[src/rtl/id_stage.sv]
// Instruction-decode stage: IF/ID pipeline register, 32x32 register file and
// decode of addu/subu/jr/nop/ori/lui/lw/sw/beq/j/jal.
// Latency: decode outputs are combinational from the IF/ID register (1 edge after fetch).
// Backpressure: stall holds the IF/ID register, flush squashes it and wins over stall.
// Ports: clk/rst (async active-low); instr_in, pc_plus4_in, if_valid from fetch;
//        stall, flush pipeline control; wb_we/wb_addr/wb_data register write port;
//        id_valid, rs_data, rt_data, imm_ext, pc_src, br_target, j_target,
//        reg_write, mem_read, mem_write, alu_src, alu_op, dest_reg, link_data, illegal.
// Build option: define ID_WB_BYPASS_EN to forward wb_data to same-cycle reads.
module id_stage (
  input  logic        clk,
  input  logic        rst,
  input  logic [31:0] instr_in,
  input  logic [31:0] pc_plus4_in,
  input  logic        if_valid,
  input  logic        stall,
  input  logic        flush,
  input  logic        wb_we,
  input  logic [4:0]  wb_addr,
  input  logic [31:0] wb_data,
  output logic        id_valid,
  output logic [31:0] rs_data,
  output logic [31:0] rt_data,
  output logic [31:0] imm_ext,
  output logic [1:0]  pc_src,
  output logic [31:0] br_target,
  output logic [31:0] j_target,
  output logic        reg_write,
  output logic        mem_read,
  output logic        mem_write,
  output logic        alu_src,
  output logic [2:0]  alu_op,
  output logic [4:0]  dest_reg,
  output logic [31:0] link_data,
  output logic        illegal
);

  logic [31:0] instr_q, instr_d;
  logic [31:0] pc4_q, pc4_d;
  logic        valid_q, valid_d;
  logic        illegal_q, illegal_d;
  logic [31:0] regs_q [32];
  logic [31:0] regs_d [32];

  logic [5:0]  op, fn;
  logic [4:0]  rs_addr, rt_addr, rd_addr;
  logic [31:0] sext;
  logic        legal, live;
  logic        rw_c, mr_c, mw_c, as_c, link_c;
  logic [1:0]  pcs_c;
  logic [2:0]  aop_c;
  logic [4:0]  dst_c;

  assign op      = instr_q[31:26];
  assign fn      = instr_q[5:0];
  assign rs_addr = instr_q[25:21];
  assign rt_addr = instr_q[20:16];
  assign rd_addr = instr_q[15:11];
  assign sext    = {{16{instr_q[15]}}, instr_q[15:0]};

  // IF/ID register next state; flush squashes the instruction but leaves pc_plus4
  always_comb begin
    instr_d = instr_q;
    pc4_d   = pc4_q;
    valid_d = valid_q;
    if (flush) begin
      instr_d = '0;
      valid_d = 1'b0;
    end else if (!stall) begin
      instr_d = instr_in;
      pc4_d   = pc_plus4_in;
      valid_d = if_valid;
    end
  end

  always_comb begin
    regs_d = regs_q;
    if (wb_we && (wb_addr != 5'd0)) regs_d[wb_addr] = wb_data;
  end

  // Sticky: latches the first live undecodable instruction until reset
  assign illegal_d = illegal_q | (valid_q & ~legal);

  always_ff @(posedge clk or negedge rst) begin
    if (!rst) begin
      instr_q   <= '0;
      pc4_q     <= '0;
      valid_q   <= 1'b0;
      illegal_q <= 1'b0;
      for (int k = 0; k < 32; k++) regs_q[k] <= '0;
    end else begin
      instr_q   <= instr_d;
      pc4_q     <= pc4_d;
      valid_q   <= valid_d;
      illegal_q <= illegal_d;
      regs_q    <= regs_d;
    end
  end

  // Raw decode, before qualification by id_valid/legality
  always_comb begin
    legal  = 1'b0;
    rw_c   = 1'b0;
    mr_c   = 1'b0;
    mw_c   = 1'b0;
    as_c   = 1'b0;
    link_c = 1'b0;
    pcs_c  = 2'd0;
    aop_c  = 3'd0;
    dst_c  = 5'd0;
    case (op)
      6'h00: begin
        case (fn)
          6'h21: begin legal = 1'b1; rw_c = 1'b1; dst_c = rd_addr; end
          6'h23: begin legal = 1'b1; rw_c = 1'b1; dst_c = rd_addr; aop_c = 3'd1; end
          6'h08: begin legal = 1'b1; pcs_c = 2'd3; end
          // only the all-zero sll is accepted, as the canonical nop
          6'h00: legal = (instr_q == 32'h0);
          default: legal = 1'b0;
        endcase
      end
      6'h0d: begin legal = 1'b1; rw_c = 1'b1; as_c = 1'b1; aop_c = 3'd2; dst_c = rt_addr; end
      6'h0f: begin legal = 1'b1; rw_c = 1'b1; as_c = 1'b1; aop_c = 3'd3; dst_c = rt_addr; end
      6'h23: begin legal = 1'b1; rw_c = 1'b1; mr_c = 1'b1; as_c = 1'b1; dst_c = rt_addr; end
      6'h2b: begin legal = 1'b1; mw_c = 1'b1; as_c = 1'b1; end
      // beq always redirects; equality is resolved further down the pipe
      6'h04: begin legal = 1'b1; pcs_c = 2'd1; aop_c = 3'd1; end
      6'h02: begin legal = 1'b1; pcs_c = 2'd2; end
      6'h03: begin legal = 1'b1; pcs_c = 2'd2; rw_c = 1'b1; dst_c = 5'd31; link_c = 1'b1; end
      default: legal = 1'b0;
    endcase
  end

  // Empty slots and illegal instructions both behave as nops
  assign live = valid_q & legal;

  assign id_valid  = valid_q;
  assign illegal   = illegal_q;
  assign reg_write = live & rw_c;
  assign mem_read  = live & mr_c;
  assign mem_write = live & mw_c;
  assign alu_src   = live & as_c;
  assign pc_src    = live ? pcs_c : 2'd0;
  assign alu_op    = live ? aop_c : 3'd0;
  assign dest_reg  = live ? dst_c : 5'd0;
  assign link_data = (live & link_c) ? pc4_q : 32'h0;

  assign imm_ext   = (op == 6'h0d) ? {16'h0, instr_q[15:0]} :
                     (op == 6'h0f) ? {instr_q[15:0], 16'h0} : sext;
  assign br_target = pc4_q + (sext << 2);
  assign j_target  = {pc4_q[31:28], instr_q[25:0], 2'b00};

`ifdef ID_WB_BYPASS_EN
  assign rs_data = (wb_we && (wb_addr != 5'd0) && (wb_addr == rs_addr)) ? wb_data : regs_q[rs_addr];
  assign rt_data = (wb_we && (wb_addr != 5'd0) && (wb_addr == rt_addr)) ? wb_data : regs_q[rt_addr];
`else
  assign rs_data = regs_q[rs_addr];
  assign rt_data = regs_q[rt_addr];
`endif

endmodule

[config.mk]
export PLATFORM = ihp-sg13g2
export DESIGN_NAME = id_stage
export DESIGN_NICKNAME = d
export VERILOG_FILES = /design/src/rtl/id_stage.sv
export SDC_FILE = /design/constraint.sdc
export NUM_CORES = 2
export LEC_CHECK = 0
export BUFFER_PORTS_ARGS = -buffer_cell sg13g2_buf_4
export CAP_MARGIN = 20
export CORE_MARGIN = 20
export CORE_UTILIZATION = 40
export DETAILED_ROUTE_END_ITERATION = 10
export PLACE_DENSITY = 0.67
export SYNTH_ARGS = -nofsm -noshare
export SYNTH_HDL_FRONTEND = slang
export SYNTH_SLANG_ARGS = --single-unit
[constraint.sdc]
create_clock -name clk -period 2.05 [get_ports clk]
set_clock_uncertainty 0.2 [all_clocks]
set_input_delay 0.1025 -clock clk [delete_from_list [all_inputs] [get_ports clk]]
set_output_delay 0.1025 -clock clk [all_outputs]
set_load 0.1 [all_outputs]
# Yosys cells after proc, flatten, opt, wreduce, memory -nomap -nowiden

Index checks and enable logic that the tools add are counted.

Output and inout port bits: 208
Input port bits: 107
Register bits after elaboration: 1090

Bitwise operators: 14
Muxes and demuxes: 33
$lt $le $gt $ge: 4
Equality and inequality tests: 11
Add/sub/neg operators: 1
Reduce and logical (&&, ||, !) cells: 14

Operators with widths:

| cell               | number |
|---|---|
| $bwmux 1024        | 1 |
| $bmux 32 s5        | 2 |
| $mux 32            | 9 |
| $demux 32 s5       | 1 |
| $add 32x32->32     | 1 |
| $logic_not 32->1   | 1 |
| $mux 31            | 1 |
| $eq 6x6->1 const B | 4 |
| $eq 6x4->1 const B | 3 |
| $ge 6x6->1 const B | 3 |
| $not 5->6          | 3 |
| $pmux 5 s3         | 1 |
| $eq 6x2->1 const B | 2 |
| $logic_not 6->1    | 2 |
| $mux 5             | 2 |
| $mux 1             | 8 |
| $pmux 2 s4         | 1 |
| $reduce_or 4->1    | 2 |
| $and 1x1->1        | 7 |
| $reduce_or 7->1    | 1 |
| $eq 6x3->1 const B | 1 |
| $lt 6x1->1 const B | 1 |
| $pmux 1 s2         | 3 |
| $pmux 2 s3         | 1 |
| other kinds (10)   | 16 |

# Depth between registers and ports, before layout

Word-level depth: 7
Depth in mapped cells: 12
Mapped depth without buffers: 8

# Worst setup path before layout

No wires, ideal clock.

Path type: reg-to-output
From: register instr_q[0]
To: output port br_target[31]
Setup slack: -0.551 ns
Arrival: 2.298 ns
Cell stages (with the launch flop): 13
Cells stage by stage: dfrbpq_1 > buf_8 > a21o_2 > a221oi_1 > or4_1 > buf_8 > a221oi_1 > a21o_1 > buf_8 > o21ai_1 > buf_2 > and2_1 > a221oi_1

Longest elaborated chain between the ends: 1

RTL lines:

| element                | RTL line | RTL |
|---|---|---|
| start, declared        | 38       | `logic [31:0] instr_q, instr_d;` |
| start signal, assigned | 92       | `instr_q <= instr_d;` |
| $add 32x32->32         | 150      | `assign br_target = pc4_q + (sext << 2);` |
| end, declared          | 26       | `output logic [31:0] br_target,` |

No other way between the ends.

# Worst setup path after layout

From: register pc4_q[2]
To: output port br_target[31]

Longest elaborated chain between the ends: 1

RTL lines:

| element                | RTL line | RTL |
|---|---|---|
| start, declared        | 39       | `logic [31:0] pc4_q, pc4_d;` |
| start signal, assigned | 93       | `pc4_q <= pc4_d;` |
| $add 32x32->32         | 150      |  |

No other way between the ends.

==> run metrics <==
syn_area_per_cell 25.3 sq um; root buf cell buf_16; final worst path period share 1.22; drt first pass iters 5; PnR Total Power 0.0667 W; n_diodes 0; number of library cell types mapped by synthesis 37; Top Usage Layer GRT Metal2; sequential cell area fraction in the yosys report 0.489; cell type group with the largest total delay on the critical path compound AO/OA/AOI/OAI gates; number of sinks handled by clock tree synthesis 1058; slew at the pin closest to its max-slew limit 497 ps; CP Capture Type output port; height of the die 555 microns; detailed router's first-iteration violation count 2224; unrepaired setup endpoints after global routing yes; total cell area at the placement stage 115000 sq um; final design utilization 0.512; CP arrival 2190 ps; LEAKAGE 9420 nW; library cell with the largest summed area after synthesis dfrbpq_1; share of the synthesized area in the top cell type 0.489; Worst Path Buf+Inv 2; post-detailed-placement half-perimeter wirelength 196 mm; global-route wire length before repair 380 mm; Final Hold Slack 71.3 ps; share of post-route cells with drive strength above 1 0.221; run status finished, violations left; Hold Path Class input pin to flop; Worst path max stage delay 270 ps; via count of the routed design 40337; flip-flop and latch count after synthesis 1058; number of levels in the clock H-tree 5; Std-Cell Core Area 263000 sq um; effective utilization at floorplan 0.404; total I/O pin count 315; most used flip-flop cell after synthesis dfrbpq_1; Setup CP Type flop to output port; Area contributors post-synth dfrbpq_1 49%, mux2_1 21%, mux4_1 19%; GR Layer Usage Metal2 0.244; sum of negative setup slack -26070 ps; Max rail drop VDD 8.86 mV; setup slack of the worst register-to-register path 590 ps; Top cell by count, worst path a221oi_1; violations in the final reports fanout limit, setup timing; GRT Resource Usage Total 0.108; top achievable clock speed 400 MHz; number of buffers created by CTS 182; count of yosys warnings during synthesis 1; max-cap violation count 0; Metal3 track demand over resource in global routing 0.191; Avg WL per Cell 49.8 microns; top-count cell post-synth mux2_1; count of input and output buffers 311; Crit path required time 1750 ps; final max-slew violation count 0; master of the slowest instance on the critical path a221oi_1; simple-gate share of the synthesized area 0.0345; cell area after layout 134000 sq um; clock-pin slew reported for the worst setup and hold paths after clock tree synthesis 30 ps; final worst path period need 2500 ps; Well-Tap Cells 0; antenna violations before repair 0; final worst slack -447 ps; worst slew slack as a fraction of its limit 0.802; largest fanout on the critical path 3; cells along the critical path a21o_2, a221oi_1, or4_1, buf_2, a21oi_2, a221oi_1, nand2b_2, nand3_1, a221oi_1, buf_8; clock tree from TritonCTS done; post-synthesis share of cell area spent on xor and xnor gates 0.00589; area fraction in compound gates after synthesis 0.0280; buffer depth of the longest clock path 4; max-fanout violation count 1; multiplexer area fraction after synthesis 0.396; power per standard cell area 496 nW/um^2; NumNets Final 5491; grt ovf 0; # fillers 13059; ranking of synthesized cells by instance count 1210 x mux2_1, 1058 x dfrbpq_1, 525 x mux4_1; total die area 308000 sq um; total DRC errors in the routed layout 0; final setup vio count 128; Metal4 Track Usage GR 0.00193; synthesized instance count 4187; number of nets still failing antenna checks after routing 0; gpl congestion 0.601; Horiz. Die Dim 555 microns; layout overhead on the synthesized area 26.8%; startpoint types flop; final hold violations 0; overall routed net length 268 mm; Avg Vias per Cell 7.49; via count of the first global-routing pass 43131; main combinational cell family by area after synthesis multiplexers; # rows 135; clock latency of the later-clocked register in the worst-skew pair 410 ps; Synth Cell Area 106000 sq um; maximum number of pins on one net before global-route repair 17
[through the flow]
| step | setup slack [ps] | cells |
|---|---|---|
| after floorplan | -539 | 4189 |
| after global placement | -149 | 4899 |
| after detailed placement | -147 | 4900 |
| after CTS | -446 | 5328 |
| after global routing | -630 | 5388 |
| final | -447 | 5388 |
[state kept, by name (all words and copies together), names as in the netlist]
name      cells
id_valid      1
illegal       1
instr_q      32
pc4_q        32
regs_q      992
[per-layer routing]
metal / up-vias / part of all wire / routed length (microns)
Metal4: 16 / 0.023 / 6180
Metal2: 20037 / 0.49 / 132000
Metal1: 19442 / - / -
Metal3: 842 / 0.48 / 129000
Metal5: - / 0.0018 / 482
[power breakdown]
part / total (W) / internal (W) / switching, W
Sequential: 0.0350 / 0.0330 / 0.00204
Combinational: 0.0116 / 0.00654 / 0.00503
Clock: 0.0200 / 0.0133 / 0.00669
Total: 0.0667 / 0.0529 / 0.0138
[what timing repair did]
item                                    CTS  global route
hold buffers                            151             6
endpoints found under the setup margin  144           178
pin swaps                                92            95
setup buffers                            94            66
gates resized for setup                 652           168
hold endpoints to repair                861            16
[layout make-up]
type / count / area, sq um / area share
Timing Repair Buffer: 1592 / 23900 / 0.178
Sequential cell: 1058 / 51900 / 0.386
Inverter: 51 / 281 / 0.00209
Tie cell: 3 / 21.8 / 0.000162
Multi-Input combinational cell: 2496 / 49800 / 0.370
Clock buffer: 188 / 8530 / 0.0634
[logic make-up after synthesis]
kind of cell | after synthesis
other cells | 1
compound gates | 293
mux | 1735
simple gates | 425
xor+xnor | 43
buf+inv | 632
flops | 1058
[worst min-delay path: cells and delay by family]
kind,cells,cell delay [ps]
buffers and inverters,2,440
muxes,1,110
[path summary, 6_finish.rpt]
check                                              from                       to  cells after the start
max in group asynchronous                           rst  regs_q[595]$_DFFE_PN0P_                      6
worst min-delay path                     pc_plus4_in[5]     pc4_q[5]$_DFFE_PN0P_                      3
min in group asynchronous                           rst  regs_q[739]$_DFFE_PN0P_                      3
worst min register to register        illegal$_DFF_PN0_        illegal$_DFF_PN0_                      1
worst max register to register  instr_q[17]$_DFFE_PN0P_        illegal$_DFF_PN0_                      7
worst max-delay path               pc4_q[2]$_DFFE_PN0P_            br_target[31]                     10
[layout by cell type (no fill, tap or decap), drive strengths merged, types with 4 or more instances in the layout]
cell	count
buf	1623
mux2	1210
dfrbpq	1058
mux4	525
dlygate4sd3	157
nand2	119
a21oi	115
nor2	82
a22oi	77
nand2b	67
o21ai	62
inv	51
and2	41
xnor2	28
a21o	28
nor3	24
nor2b	23
xor2	15
nand3	14
nor4	14
or2	11
a221oi	11
and3	9
nand3b	7
nand4	6
or4	4
Note: power is estimated with default switching activity, not from simulation.
